==> config.mk <==
export PLATFORM = ihp-sg13g2
export DESIGN_NAME = uart_rx_frame_detector_flat
export DESIGN_NICKNAME = d
export VERILOG_FILES = /design/src/rtl/uart_rx_frame_detector_pkg.sv /design/src/rtl/uart_rx_frame_detector_if.sv /design/src/rtl/uart_rx_frame_detector_counter.sv /design/src/rtl/uart_rx_frame_detector.sv /design/src/flat_wrapper.sv
export SDC_FILE = /design/constraint.sdc
export NUM_CORES = 1
export LEC_CHECK = 0
export ABC_CLOCK_PERIOD_IN_PS = 3400
export BUFFER_PORTS_ARGS = -buffer_cell sg13g2_buf_2
export CAP_MARGIN = 20
export CORE_MARGIN = 35
export CORE_UTILIZATION = 62
export CTS_CLUSTER_DIAMETER = 60
export DETAILED_ROUTE_END_ITERATION = 16
export HOLD_SLACK_MARGIN = 0.12
export PLACE_DENSITY = 0.86
export SETUP_SLACK_MARGIN = 0.1
export SLEW_MARGIN = 20
export SYNTH_ARGS = -nofsm -noshare
export SYNTH_HDL_FRONTEND = slang
export SYNTH_SLANG_ARGS = --single-unit
==> constraint.sdc <==
create_clock -name clk -period 3.4 [get_ports clk]
set_clock_uncertainty 0.1 [all_clocks]
set_input_delay 0.34 -clock clk [delete_from_list [all_inputs] [get_ports clk]]
set_output_delay 0.34 -clock clk [all_outputs]
set_load 0.03 [all_outputs]
==> src/rtl/uart_rx_frame_detector_pkg.sv <==
// Shared types, oversampling constants and bit-vote helper for the UART RX frame detector.
package uart_pkg;

  typedef enum logic [2:0] {IDLE, START, DATA, PARITY, STOP} rx_state_t;

  localparam int OSR_16 = 16;
  localparam int OSR_8  = 8;

  function automatic logic maj3(input logic a, input logic b, input logic c);
    return (a & b) | (a & c) | (b & c);
  endfunction

endpackage

==> src/rtl/uart_rx_frame_detector_if.sv <==
// Frame output channel: data plus error flags under a valid/ready handshake.
interface uart_rx_frame_detector_if #(parameter int DATA_BITS = 8);
  logic [DATA_BITS-1:0] data_out;
  logic                 data_out_valid;
  logic                 data_out_ready;
  logic                 framing_err;
  logic                 parity_err;
  logic                 overrun_err;

  modport master (output data_out, data_out_valid, framing_err, parity_err, overrun_err,
                  input  data_out_ready);
  modport slave  (input  data_out, data_out_valid, framing_err, parity_err, overrun_err,
                  output data_out_ready);
endinterface

==> src/rtl/uart_rx_frame_detector_counter.sv <==
// Generic loadable up-counter used for the sample, low-sample and bit-index counts.
module uart_rx_frame_detector_counter #(
  parameter int WIDTH     = 4,
  parameter int STEP      = 1,
  parameter int RESET_VAL = 0
) (
  input  logic             clk,
  input  logic             rst_n,
  input  logic             i_load,
  input  logic [WIDTH-1:0] i_load_val,
  input  logic             i_inc,
  output logic [WIDTH-1:0] o_cnt
);
  logic [WIDTH-1:0] r_cnt;

  always_ff @(posedge clk or negedge rst_n) begin
    if (!rst_n)      r_cnt <= WIDTH'(RESET_VAL);
    else if (i_load) r_cnt <= i_load_val;
    else if (i_inc)  r_cnt <= r_cnt + WIDTH'(STEP);
  end

  assign o_cnt = r_cnt;
endmodule

==> src/rtl/uart_rx_frame_detector.sv <==
// Oversampled UART RX frame assembler with start validation and 3-sample bit voting.
// Optional parity bit/check enabled by defining UART_RX_PARITY_EN.
module uart_rx_frame_detector
  import uart_pkg::*;
#(
  parameter int DATA_BITS       = 8,
  parameter int START_LOW_THRES = 8
) (
  input  logic clk,
  input  logic rst_n,
  input  logic i_sample_en,
  input  logic i_bitstream_in,
  input  logic i_oversample_x16,
`ifdef UART_RX_PARITY_EN
  input  logic i_parity_odd,
`endif
  uart_rx_frame_detector_if.master o_rx
);
  localparam int              BW       = $clog2(DATA_BITS);
  localparam logic [BW-1:0]   LAST_BIT = BW'(DATA_BITS - 1);
  localparam logic [4:0]      THR16    = 5'(START_LOW_THRES);
  localparam logic [4:0]      THR8     = 5'(START_LOW_THRES / 2);

  rx_state_t            r_state;
  logic                 r_osr16, r_v0, r_v1;
  logic [DATA_BITS-1:0] r_shift, r_data;
  logic                 r_valid, r_ferr, r_ovr;
`ifdef UART_RX_PARITY_EN
  logic                 r_perr, r_perr_q;
`endif

  logic [3:0]    w_samp;
  logic [4:0]    w_low, w_low_tot, w_n, w_half, w_idx, w_thr;
  logic [BW-1:0] w_bit;
  logic          w_last, w_at_v0, w_at_v1, w_at_vote, w_vote, w_drain;
  logic          w_samp_ld, w_samp_inc, w_low_ld, w_low_inc, w_bit_ld, w_bit_inc;
  logic [3:0]    w_samp_ldv;

  // w_idx is the 1-based position within the current bit of the sample arriving now
  assign w_n       = r_osr16 ? 5'(OSR_16) : 5'(OSR_8);
  assign w_half    = w_n >> 1;
  assign w_thr     = r_osr16 ? THR16 : THR8;
  assign w_idx     = {1'b0, w_samp} + 5'd1;
  assign w_last    = (w_idx == w_n);
  assign w_at_v0   = (w_idx == w_half - 5'd1);
  assign w_at_v1   = (w_idx == w_half);
  assign w_at_vote = (w_idx == w_half + 5'd1);
  assign w_vote    = maj3(r_v0, r_v1, i_bitstream_in);
  assign w_low_tot = w_low + {4'b0, ~i_bitstream_in};
  assign w_drain   = r_valid & o_rx.data_out_ready;

  always_comb begin
    w_samp_ld  = 1'b0;
    w_samp_ldv = 4'd0;
    w_samp_inc = 1'b0;
    if (i_sample_en) begin
      case (r_state)
        IDLE: begin w_samp_ld = 1'b1; w_samp_ldv = {3'b0, ~i_bitstream_in}; end
        STOP: if (w_at_vote) w_samp_ld = 1'b1; else w_samp_inc = 1'b1;
        default: if (w_last) w_samp_ld = 1'b1; else w_samp_inc = 1'b1;
      endcase
    end
  end

  assign w_low_ld  = i_sample_en & (r_state == IDLE);
  assign w_low_inc = i_sample_en & (r_state == START) & ~i_bitstream_in;
  assign w_bit_ld  = i_sample_en & (r_state != DATA);
  assign w_bit_inc = i_sample_en & (r_state == DATA) & w_last;

  uart_rx_frame_detector_counter #(.WIDTH(4), .STEP(1), .RESET_VAL(0)) u_samp_cnt (
    .clk(clk), .rst_n(rst_n), .i_load(w_samp_ld), .i_load_val(w_samp_ldv),
    .i_inc(w_samp_inc), .o_cnt(w_samp));

  uart_rx_frame_detector_counter #(.WIDTH(5), .STEP(1), .RESET_VAL(0)) u_low_cnt (
    .clk(clk), .rst_n(rst_n), .i_load(w_low_ld), .i_load_val({4'b0, ~i_bitstream_in}),
    .i_inc(w_low_inc), .o_cnt(w_low));

  uart_rx_frame_detector_counter #(.WIDTH(BW), .STEP(1), .RESET_VAL(0)) u_bit_idx (
    .clk(clk), .rst_n(rst_n), .i_load(w_bit_ld), .i_load_val('0),
    .i_inc(w_bit_inc), .o_cnt(w_bit));

  always_ff @(posedge clk or negedge rst_n) begin
    if (!rst_n) begin
      r_state <= IDLE;
      r_osr16 <= 1'b0;
      r_v0    <= 1'b0;
      r_v1    <= 1'b0;
      r_shift <= '0;
      r_data  <= '0;
      r_valid <= 1'b0;
      r_ferr  <= 1'b0;
      r_ovr   <= 1'b0;
`ifdef UART_RX_PARITY_EN
      r_perr   <= 1'b0;
      r_perr_q <= 1'b0;
`endif
    end else begin
      r_ovr <= 1'b0;
      if (w_drain) r_valid <= 1'b0;
      if (i_sample_en) begin
        if (w_at_v0) r_v0 <= i_bitstream_in;
        if (w_at_v1) r_v1 <= i_bitstream_in;
        case (r_state)
          IDLE: if (!i_bitstream_in) begin
            r_state <= START;
            r_osr16 <= i_oversample_x16;
`ifdef UART_RX_PARITY_EN
            r_perr  <= 1'b0;
`endif
          end
          START: if (w_last) r_state <= (w_low_tot >= w_thr) ? DATA : IDLE;
          DATA: begin
            if (w_at_vote) r_shift[w_bit] <= w_vote;
`ifdef UART_RX_PARITY_EN
            if (w_last && w_bit == LAST_BIT) r_state <= PARITY;
`else
            if (w_last && w_bit == LAST_BIT) r_state <= STOP;
`endif
          end
`ifdef UART_RX_PARITY_EN
          PARITY: begin
            if (w_at_vote) r_perr <= ((w_vote ^ (^r_shift)) != i_parity_odd);
            if (w_last) r_state <= STOP;
          end
`endif
          // Leave at mid-stop so a back-to-back frame's falling edge is not missed
          STOP: if (w_at_vote) begin
            r_state <= IDLE;
            if (!r_valid || o_rx.data_out_ready) begin
              r_data  <= r_shift;
              r_ferr  <= ~w_vote;
              r_valid <= 1'b1;
`ifdef UART_RX_PARITY_EN
              r_perr_q <= r_perr;
`endif
            end else begin
              r_ovr <= 1'b1;
            end
          end
          default: r_state <= IDLE;
        endcase
      end
    end
  end

  assign o_rx.data_out       = r_data;
  assign o_rx.data_out_valid = r_valid;
  assign o_rx.framing_err    = r_ferr;
  assign o_rx.overrun_err    = r_ovr;
`ifdef UART_RX_PARITY_EN
  assign o_rx.parity_err     = r_perr_q;
`else
  assign o_rx.parity_err     = 1'b0;
`endif
endmodule
==> src/flat_wrapper.sv <==
// flat-port wrapper written by rule: the top's interface ports become plain ports
module uart_rx_frame_detector_flat import uart_pkg::*;
#(
  parameter int DATA_BITS       = 8,
  parameter int START_LOW_THRES = 8
)
  (clk, rst_n, i_sample_en, i_bitstream_in, i_oversample_x16, o_rx_data_out, o_rx_data_out_valid, o_rx_framing_err, o_rx_parity_err, o_rx_overrun_err, o_rx_data_out_ready);
  uart_rx_frame_detector_if #(.DATA_BITS(DATA_BITS)) o_rx_i ();
  input  logic clk;
  input  logic rst_n;
  input  logic i_sample_en;
  input  logic i_bitstream_in;
  input  logic i_oversample_x16;
  output wire logic [$bits(o_rx_i.data_out)-1:0] o_rx_data_out;
  output wire logic [$bits(o_rx_i.data_out_valid)-1:0] o_rx_data_out_valid;
  output wire logic [$bits(o_rx_i.framing_err)-1:0] o_rx_framing_err;
  output wire logic [$bits(o_rx_i.parity_err)-1:0] o_rx_parity_err;
  output wire logic [$bits(o_rx_i.overrun_err)-1:0] o_rx_overrun_err;
  input wire logic [$bits(o_rx_i.data_out_ready)-1:0] o_rx_data_out_ready;
  assign o_rx_data_out = o_rx_i.data_out;
  assign o_rx_data_out_valid = o_rx_i.data_out_valid;
  assign o_rx_framing_err = o_rx_i.framing_err;
  assign o_rx_parity_err = o_rx_i.parity_err;
  assign o_rx_overrun_err = o_rx_i.overrun_err;
  assign o_rx_i.data_out_ready = o_rx_data_out_ready;
  uart_rx_frame_detector #(.DATA_BITS(DATA_BITS), .START_LOW_THRES(START_LOW_THRES)) u_core (.clk(clk), .rst_n(rst_n), .i_sample_en(i_sample_en), .i_bitstream_in(i_bitstream_in), .i_oversample_x16(i_oversample_x16), .o_rx(o_rx_i));
endmodule
==> summary.txt, run 1 <==
Status
  – Status: finished clean

Clock tree
  – H-tree Lvls: 3
  – CTS Hold Buffers Added: 0
  – Post-CTS setup buffer count: 0
  – TritonCTS clock tree: done
  – Resize count post-CTS: 0
  – Total CTS buffers: 9
  – Clock latency on the worst-skew pair: 0.22 ns
  – Bufs on Longest Clock Path: 2
  – Clk pin slew, worst setup/hold paths: 0.04 ns
  – Total clock sinks: 37
  – Root Driver: buf_4

Setup path
  – Critical Path Start Type: register
  – Reg2Reg Depth: 6
  – Worst Path Max Fanout: 8
  – Worst Setup Path Type: register to register
  – Worst setup EP type: register
  – Worst r2r src: u_core.r_osr16
  – Critical Path Max Stage Delay: 0.24 ns
  – Worst r2r dst: u_core.o_rx.data_out[7]
  – CP startpoint: u_core.r_osr16
  – CP Cell Sequence: nand2b_2 > o21ai_1 > and2_2 > nand4_1 > buf_1 > mux2_1
  – R2r setup slk: 1.90 ns
  – CP max stage cell: dfrbpq_1
  – Critical path arrival: 1.50 ns
  – Critical path required time: 3.40 ns

Detailed routing
  – Final WL: 5160 um
  – Metal4 wire length: 154 um
  – DR WL/cell: 25.2 um
  – Post-route DRC: 0
  – Iteration count of the initial detailed-routing pass: 4
  – Routed vias/inst: 6.57
  – Metal3 wire len: 2270 um
  – DRT iter0 DRCs: 72
  – DR vias: 1346
  – WL Metal2: 2740 um
  – Routed Antenna Nets: 0

Floorplanning
  – Full die area: 0.0204 mm^2
  – Initial core utilization: 67.0%
  – DIE WIDTH: 143 um
  – Row count: 18
  – # IOs: 18
  – Well Taps: 0
  – Placeable core region: 0.00493 mm^2
  – Vert. Die Dim: 143 um

GRT
  – Initial antenna violation count: 0
  – Gr usage total: 3.65%
  – First-pass GRT wire length: 8220 um
  – Largest net degree at the start of global routing: 9
  – GR Overflow Total: 0
  – Vias in the first global route: 1324

Timing
  – Setup-failing EPs final: 0
  – Final Max Slew Viols: 0
  – Fmax: 665 MHz
  – Crit path time final: 1.50 ns
  – Period utilisation layout: 44.2%
  – Setup TNS: 0 ns
  – Worst setup margin: 1.90 ns
  – Max-fanout violation count: 0
  – Final hold viol count: 0
  – Hold Worst Slack: 0.212 ns
  – Max-slew headroom: 90.0%
  – RSZ-0062 raised after global routing: no
  – Worst-Margin Slew: 0.252 ns

Placed design
  – Dpl cell area: 0.00344 mm^2
  – Gpl congestion: 0.499
  – Pre-CTS WS: 1.89 ns
  – Post-DP HPWL: 4020 um
  – Placed instance count: 193
  – IO buf count: 16

Power and ir drop
  – Pint: 834 uW
  – Switching power: 219 uW
  – Switching Fraction: 20.8%
  – Comb power frac: 14.7%
  – Clk pwr share: 18.3%
  – Leak: 105 nW
  – Register share of total power: 67.0%
  – Pwr dens: 293 mW/mm^2
  – Total power: 1.05 mW
  – VDD IR-drop max: 0.00299 V

Yosys
  – Top cell type's share of synthesized area: 54.9%
  – Synth Register Bits: 37
  – Yosys warning total: 1
  – Mapped Cells: 172
  – Cell area after synthesis: 0.00330 mm^2
  – Synth Area per Inst: 19.2 um^2
  – Seq/Total Area, Yosys: 54.9%
  – Top area cells in the synthesized netlist: dfrbpq_1 55%, mux2_1 12%, o21ai_1 4.1%
  – Post-synth cell types: 33
  – Synthesized net count: 178
  – Post-synth top area cell: dfrbpq_1

Cells and area
  – Finished Layout Cells: 205
  – Antenna Cells: 0
  – P&R area growth vs syn: 8.68%
  – Final Instance Area: 0.00359 mm^2
  – Fillers: 210
  – Final net count: 210
  – Final Util: 72.8%
  – Share of layout cells above drive strength 1: 15.1%

Run
  – Max cap viols: 0

Worst hold path
  – Hold WC Path Type: input pin to async pin
## kinds of logic (layout without fill, tap and decap cells)
group,count (synthesis),in the layout,synth area share (%)
buffers and inverters,13,46,3.74
multiplexers,21,21,11.5
XOR/XNOR,7,7,3.08
AND/OR/NAND/NOR,68,68,19.3
AO/OA/AOI/OAI,25,25,7.20
flip-flops,37,37,54.9
other,1,1,0.220
## power by group through the flow
stage | sequential (mW) | combinational (mW) | clock, mW
2_1_floorplan | 0.701 | 0.119 | 0
3_3_place_gp | 0.709 | 0.144 | 0
3_5_place_dp | 0.713 | 0.152 | 0
4_1_cts | 0.705 | 0.155 | 0.200
5_1_grt | 0.710 | 0.171 | 0.216
6_report | 0.706 | 0.155 | 0.193
## area by class of cell
class | count | area [um^2] | share of cell area, %
clock buffers | 9 | 131 | 3.64
clock inverters | 3 | 16.3 | 0.455
inverters | 8 | 45.4 | 1.26
multi-input cells | 121 | 1360 | 37.9
flip-flops and latches | 37 | 1810 | 50.5
tie cells | 1 | 7.26 | 0.202
repair buffers | 26 | 218 | 6.07
## placed cells by master (no fill, tap or decap), types with 2 or more instances in the layout
| cell | n |
|---|---|
| dfrbpq_1 | 37 |
| mux2_1 | 21 |
| nor2_1 | 17 |
| buf_2 | 16 |
| o21ai_1 | 15 |
| nand2_1 | 14 |
| inv_1 | 10 |
| buf_1 | 10 |
| buf_4 | 9 |
| a21oi_1 | 6 |
| nand3_1 | 5 |
| xor2_1 | 5 |
| nor3_1 | 4 |
| and2_1 | 4 |
| nand4_1 | 4 |
| nand3b_1 | 3 |
| or4_1 | 3 |
| nor4_1 | 3 |
| nand2b_1 | 2 |
| and2_2 | 2 |
| a22oi_1 | 2 |
| xnor2_1 | 2 |
| a21o_1 | 2 |
## worst max path at each step
stage | end | slack (ns) | depth (start not counted)
3_3_place_gp | u_core.o_rx.data_out[4] | 1.96 | 7
6_report | u_core.o_rx.data_out[7] | 1.90 | 6
2_1_floorplan | u_core.r_shift[0] | 2.11 | 6
5_1_grt | u_core.o_rx.data_out[7] | 1.80 | 6
3_5_place_dp | u_core.o_rx.data_out[7] | 1.89 | 7
4_1_cts | u_core.o_rx.data_out[7] | 1.89 | 6
## worst max-delay path, delay by kind of cell (launching register included)
kind	cells	cell delay (ns)
flip-flops	1	0.24
multiplexers	1	0.18
buffers and inverters	1	0.21
AND/OR/NAND/NOR	3	0.47
AO/OA/AOI/OAI	1	0.18
## cell usage after synthesis, drive strengths merged
library cell and number:
nand2 14, buf 5, nand4 4, or2 1
a22oi 2, nand3 5, mux2 21, tielo 1
nand2b 3, and4 1, nor4 4, or3 1
a21o 2, and2 6, o21ai 15, inv 8
nor3 5, xor2 5, dfrbpq 37, nand3b 3
a21oi 6, nor2b 1, xnor2 2, or4 3
nor2 17
## sequential cells by signal, indices dropped and copies added (netlist names)
signal / count
u_core.u_samp_cnt.o_cnt: 4
u_core.r_shift: 8
u_core.o_rx.data_out: 8
u_core.r_osr16: 1
u_core.u_bit_idx.o_cnt: 3
u_core.u_low_cnt.o_cnt: 5
u_core.r_v0: 1
u_core.o_rx.framing_err: 1
u_core.o_rx.overrun_err: 1
u_core.r_v1: 1
u_core.o_rx.data_out_valid: 1
u_core.r_state: 3
## per-layer routing
metal / share of wire, % / global-route usage (%)
Metal5: 0 / 0
Metal4: 3.0 / 0.0668
Metal3: 44 / 5.98
Metal2: 53 / 8.86
No activity file was read; power rests on OpenSTA's default activity.
==> run 2, diff against run 1 <==
Settings changed: ABC_CLOCK_PERIOD_IN_PS 3400 to 1200, CORE_UTILIZATION 62 to 52, PLACE_DENSITY 0.86 to 0.76.
Clock period 3.4 ns to 1.2 ns, I/O delays scaled along.
==> run 2 against run 1 <==
The run now ends with negative setup slack unresolved; power rose to 3.1 times the previous value; sequential power rose to 2.8 times the previous value; first-iteration DRC count fell by 26%; combinational power rose to 4.3 times the previous value.
==> summary.txt, run 2 (same netlist as run 1, synthesis figures left out) <==
Detailed routing
  – Final WL: 6030 um
  – Routed Antenna Nets: 0
  – DR WL/cell: 23.9 um
  – Post-route DRC: 0
  – Iteration count of the initial detailed-routing pass: 4
  – DRT iter0 DRCs: 53
  – Routed vias/inst: 5.98
  – DR vias: 1508

Cells and area
  – Most frequent cells in the layout: 40 x buf_1, 31 x dfrbpq_1, 25 x buf_2
  – Final net count: 253
  – Fillers: 270
  – Multi-input logic area: 0.00146 mm^2
  – P&R area growth vs syn: 25.4%
  – Commonest non-fill, non-tap cell in the layout: buf_1
  – Final Instance Area: 0.00414 mm^2
  – Share of layout cells above drive strength 1: 27.8%
  – Antenna Cells: 0
  – Finished Layout Cells: 252
  – Register area: 0.00182 mm^2

Setup path
  – CP startpoint: u_core.r_osr16
  – Critical path arrival: 1.25 ns
  – Worst setup EP type: register
  – Reg2Reg Depth: 9
  – Worst Path Max Fanout: 5
  – Critical path required time: 1.21 ns
  – Cell family with most CP delay: buffers and inverters
  – CP max stage cell: dfrbpq_2
  – CP Cell Sequence: buf_2 > buf_4 > xor2_1 > nor2_2 > buf_2 > buf_2 > o21ai_1 > o21ai_1 > o21ai_1
  – Worst r2r src: u_core.r_osr16
  – Critical Path Max Stage Delay: 0.19 ns
  – Critical Path Start Type: register
  – Worst Setup Path Type: register to register
  – Worst r2r dst: u_core.r_state[1]
  – R2r setup slk: -0.04 ns
  – Buf/Inv on CP: 4

GRT
  – GR Overflow Total: 0
  – First-pass GRT wire length: 9660 um
  – Initial antenna violation count: 0
  – Largest net degree at the start of global routing: 9
  – Vias in the first global route: 1545
  – Gr usage total: 3.80%

Timing
  – Crit path time final: 1.24 ns
  – Worst-Margin Slew: 0.208 ns
  – Period utilisation layout: 104%
  – Fmax: 803 MHz
  – Worst setup margin: -0.0446 ns
  – Final hold viol count: 0
  – Setup-failing EPs final: 23
  – RSZ-0062 raised after global routing: yes
  – Final Max Slew Viols: 0
  – Hold Worst Slack: 0.133 ns
  – Setup TNS: -0.508 ns
  – Max-slew headroom: 91.7%
  – Max-fanout violation count: 0

Clock tree
  – Root Driver: buf_4
  – Clk pin slew, worst setup/hold paths: 0.05 ns
  – H-tree Lvls: 3
  – Total CTS buffers: 9
  – Bufs on Longest Clock Path: 2
  – Clock latency on the worst-skew pair: 0.22 ns
  – Total clock sinks: 37
  – TritonCTS clock tree: done

Floorplanning
  – DIE WIDTH: 150 um
  – Initial core utilization: 55.2%
  – Placeable core region: 0.00599 mm^2
  – Row count: 20
  – Well Taps: 0
  – Vert. Die Dim: 150 um
  – # IOs: 18
  – Full die area: 0.0224 mm^2

Status
  – Failing checks: negative setup slack
  – Status: finished with violations

Power and ir drop
  – VDD IR-drop max: 0.00428 V
  – Pwr dens: 792 mW/mm^2
  – Leak: 144 nW

Worst hold path
  – Worst hold endpoint: u_core.u_low_cnt.o_cnt[0]
  – Hold_sp: i_bitstream_in
  – Hold WC Path Type: input pin to register
  – Hold Path Cell Cnt: 3

Placed design
  – IO buf count: 16
  – Dpl cell area: 0.00364 mm^2
  – Placed instance count: 216
  – Post-DP HPWL: 4280 um
  – Gpl congestion: 0.491

Run
  – Max cap viols: 0
run 2: cell count changes in the layout (fill, tap and decap cells not counted), moves of 3 or more:
cell and delta:
buf_1 +30, buf_2 +9, nor2_1 -7, nor2_2 +7
dfrbpq_1 -6, dfrbpq_2 +6, nor3_1 -4, nor3_2 +4
buf_4 +3, dlygate4sd3_1 +3, nor4_1 -3, nor4_2 +3
run 2: how the worst max path moves through the flow:
stage / slack [ns] / cells after the start / end
2_1_floorplan: 0.04 / 5 / u_core.r_shift[0]
3_3_place_gp: -0.005 / 6 / u_core.r_shift[2]
3_5_place_dp: -0.03 / 6 / u_core.o_rx.data_out[5]
4_1_cts: -0.05 / 6 / u_core.o_rx.data_out[5]
5_1_grt: -0.12 / 6 / u_core.o_rx.data_out[0]
6_report: -0.04 / 9 / u_core.r_state[1]
run 2: area by class of cell:
| type | count | share of cell area [%] |
|---|---|---|
| inverter | 8 | 1.14 |
| multi-input combinational | 121 | 35.2 |
| timing repair buffer | 69 | 15.2 |
| clock buffer | 13 | 3.86 |
| sequential | 37 | 44.0 |
| clock inverter | 3 | 0.394 |
| tie | 1 | 0.175 |
run 2: report_power, final:
part	internal, mW	switching [mW]
sequential	1.89	0.103
combinational	0.339	0.332
clock	0.320	0.297
total	2.55	0.732
run 2: routing by layer:
layer	up-vias	wire length, um	track usage, %	share of wire [%]
Metal1	785	-	-	-
Metal2	676	3290	9.91	54
Metal3	47	2470	5.74	41
Metal4	0	275	0	4.6
Metal5	-	0	0	0
run 2: metrics by stage:
stage                     util [%]  power, mW  setup WS (ns)
after floorplan                  -       2.34         0.0359
after detailed placement      60.8       2.51        -0.0320
after global routing          69.2       3.41         -0.122
after global placement        60.8       2.48       -0.00451
after CTS                     67.9       3.24        -0.0523
final                         69.2       3.28        -0.0446
run 2: tightest hold or removal path, cell delays in order:
cell and delay (ns):
buf_2 0.06, buf_1 0.15, a22oi_1 0.09
run 2: timing repair:
item | in CTS | in global routing
gates resized for setup | 22 | 8
endpoints found under the hold margin | 5 | 0
pin swaps | 18 | 13
hold buffers | 3 | 0
endpoints found under the setup margin | 34 | 37
setup buffers | 11 | 6
==> run 3, diff against run 2 <==
Settings changed: ABC_AREA set to 1, CORE_UTILIZATION 52 to 50, PLACE_DENSITY 0.76 to 0.74.
==> run 3 against run 2 <==
The flow still finishes with violations (negative setup slack); routed wire length is 18% higher; first-iteration DRC count rose by 68%; global-route usage is 0.14 points higher; synthesized area grew 4.8%; combinational power grew 55%; hold slack gained 0.050 ns; setup slack worse by 0.11 ns; via count grew 28%; sequential power barely moved; critical endpoint is now u_core.r_shift[6]; largest power group unchanged.
==> summary.txt, run 3 <==
Status
  – Status: finished with violations
  – Failing checks: negative setup slack

Setup path
  – Worst Path Max Fanout: 3
  – CP max stage cell: dfrbpq_2
  – Cell family with most CP delay: simple AND/OR/NAND/NOR gates
  – Worst setup EP type: register
  – Critical path arrival: 1.37 ns
  – Critical path required time: 1.21 ns
  – CP Cell Sequence: nand3_1 > nand2_2 > nand2_2 > buf_2 > nand2_2 > nand2_2 > nor3_2 > buf_2 > nand3_1 > buf_1 > nor3_2 > nor2_1
  – Most frequent CP cell: nand2_2
  – Critical Path Max Stage Delay: 0.21 ns
  – Critical Path Start Type: register
  – Worst Setup Path Type: register to register
  – Buf/Inv on CP: 3

Timing
  – Worst-Margin Slew: 0.246 ns
  – Crit path time final: 1.35 ns
  – Final hold viol count: 0
  – Max-fanout violation count: 0
  – Max-slew headroom: 90.2%
  – Period utilisation layout: 113%
  – Setup-failing EPs final: 30
  – Setup TNS: -3.23 ns
  – Final Max Slew Viols: 0
  – Fmax: 738 MHz
  – Worst setup margin: -0.155 ns
  – RSZ-0062 raised after global routing: yes

Detailed routing
  – Metal4 wire length: 213 um
  – DR WL/cell: 19.9 um
  – Post-route DRC: 0
  – Metal3 wire len: 2740 um
  – Routed Antenna Nets: 0
  – DRT iter0 DRCs: 89
  – Iteration count of the initial detailed-routing pass: 4
  – DR vias: 1925
  – Final WL: 7140 um
  – Routed vias/inst: 5.38
  – WL Metal2: 4190 um

Cells and area
  – Final Util: 71.2%
  – Final Instance Area: 0.00469 mm^2
  – Final net count: 359
  – Share of layout cells above drive strength 1: 29.6%
  – Most frequent cells in the layout: 71 x buf_1, 36 x nand2_1, 33 x inv_1
  – Commonest non-fill, non-tap cell in the layout: buf_1
  – P&R area growth vs syn: 35.6%
  – Finished Layout Cells: 358
  – Antenna Cells: 0

Yosys
  – Yosys warning total: 1
  – Post-synth top area cell: dfrbpq_1
  – Synth Area per Inst: 14.2 um^2
  – Dominant synthesized flop cell: dfrbpq_1
  – Mapped Cells: 244
  – Cell area after synthesis: 0.00346 mm^2
  – Post-synth cell types: 23
  – Most frequent cell after synthesis: nand2_1
  – Commonest cells post-synth: 64 x nand2_1, 37 x dfrbpq_1, 34 x inv_1, 29 x nor2_1, 17 x nand3_1
  – Synth Register Bits: 37
  – Top cell type's share of synthesized area: 52.4%
  – Seq/Total Area, Yosys: 52.4%
  – Synthesized net count: 250
  – Top area cells in the synthesized netlist: dfrbpq_1 52%, nand2_1 13%, nor2_1 6.1%

GRT
  – Gr usage total: 3.94%
  – GR Overflow Total: 0
  – Largest net degree at the start of global routing: 9
  – First-pass GRT wire length: 10800 um
  – Vias in the first global route: 1791
  – Initial antenna violation count: 0

Floorplanning
  – Full die area: 0.0235 mm^2
  – Well Taps: 0
  – DIE WIDTH: 153 um
  – # IOs: 18
  – Initial core utilization: 52.5%
  – Vert. Die Dim: 153 um
  – Placeable core region: 0.00659 mm^2
  – Row count: 21

Clock tree
  – Clock latency on the worst-skew pair: 0.23 ns
  – Clk pin slew, worst setup/hold paths: 0.04 ns
  – TritonCTS clock tree: done
  – Bufs on Longest Clock Path: 2
  – Root Driver: buf_4
  – Total clock sinks: 37
  – H-tree Lvls: 3
  – Total CTS buffers: 9

Placed design
  – Post-DP HPWL: 4760 um
  – Gpl congestion: 0.464
  – IO buf count: 16
  – Placed instance count: 304
  – Dpl cell area: 0.00397 mm^2

Worst hold path
  – Hold WC Path Type: input pin to register

Run
  – Max cap viols: 0

Power and ir drop
  – Leak: 146 nW
  – Pwr dens: 779 mW/mm^2
  – VDD IR-drop max: 0.00678 V
[run 3: path summary, 6_finish.rpt]
kind                            depth (start not counted)                        from  slack, ns                          to
min in group asynchronous                               2                       rst_n       0.41           u_core.r_shift[0]
worst max register to register                         12  u_core.u_samp_cnt.o_cnt[0]      -0.15           u_core.r_shift[6]
max in group asynchronous                               3                       rst_n       0.28  u_core.u_samp_cnt.o_cnt[2]
worst max-delay path                                   12  u_core.u_samp_cnt.o_cnt[0]      -0.15           u_core.r_shift[6]
worst min-delay path                                    5                 i_sample_en       0.18  u_core.u_samp_cnt.o_cnt[1]
worst min register to register                          2           u_core.r_shift[5]       0.19           u_core.r_shift[5]
[run 3: cell type report]
cell class	instances	area, um^2
timing repair buffer	102	889
fill	321	1900
multi-input combinational	167	1600
sequential	37	1820
inverter	35	200
clock inverter	3	16.3
tie	1	7.26
clock buffer	13	160
[run 3: what timing repair did]
item | in CTS | in global routing
setup endpoints to repair | 34 | 37
cloned | 0 | 0
setup buffers | 21 | 12
gates resized for setup | 25 | 30
pin swaps | 26 | 25
endpoints found under the hold margin | 11 | 0
hold buffers | 5 | 0
[run 3: where the power goes]
| part | internal, mW | switching (mW) |
|---|---|---|
| clock | 0.320 | 0.304 |
| combinational | 0.448 | 0.597 |
| sequential | 1.90 | 0.0843 |
| total | 2.67 | 0.985 |
[run 3: cells by family after synthesis]
family / synth area share (%)
AND/OR/NAND/NOR: 32.8
buffers and inverters: 7.08
flip-flops: 52.4
AO/OA/AOI/OAI: 7.08
XOR/XNOR: 0.420
other: 0.210
[run 3: per-layer routing]
layer | part of all wire (%) | track usage (%) | vias to the layer above
Metal5 | 0 | 0 | -
Metal4 | 3.0 | 0 | 0
Metal3 | 38 | 5.46 | 57
Metal2 | 59 | 10.9 | 842
Metal1 | - | - | 1026
[run 3: per-stage QoR]
stage / setup WS (ns) / hold slack, ns / power [mW]
floorplan: -0.0219 / 0.117 / 2.44
global placement: -0.0750 / 0.176 / 2.74
detailed placement: -0.130 / 0.180 / 2.76
CTS: -0.131 / 0.131 / 3.53
global route: -0.248 / 0.188 / 3.83
finish: -0.155 / 0.183 / 3.65
[run 3: worst register-to-register path, delay by kind of cell, from the launching register on]
family / cells / stage delay [ns]
simple gates: 9 / 0.65
flops: 1 / 0.21
buf+inv: 3 / 0.29
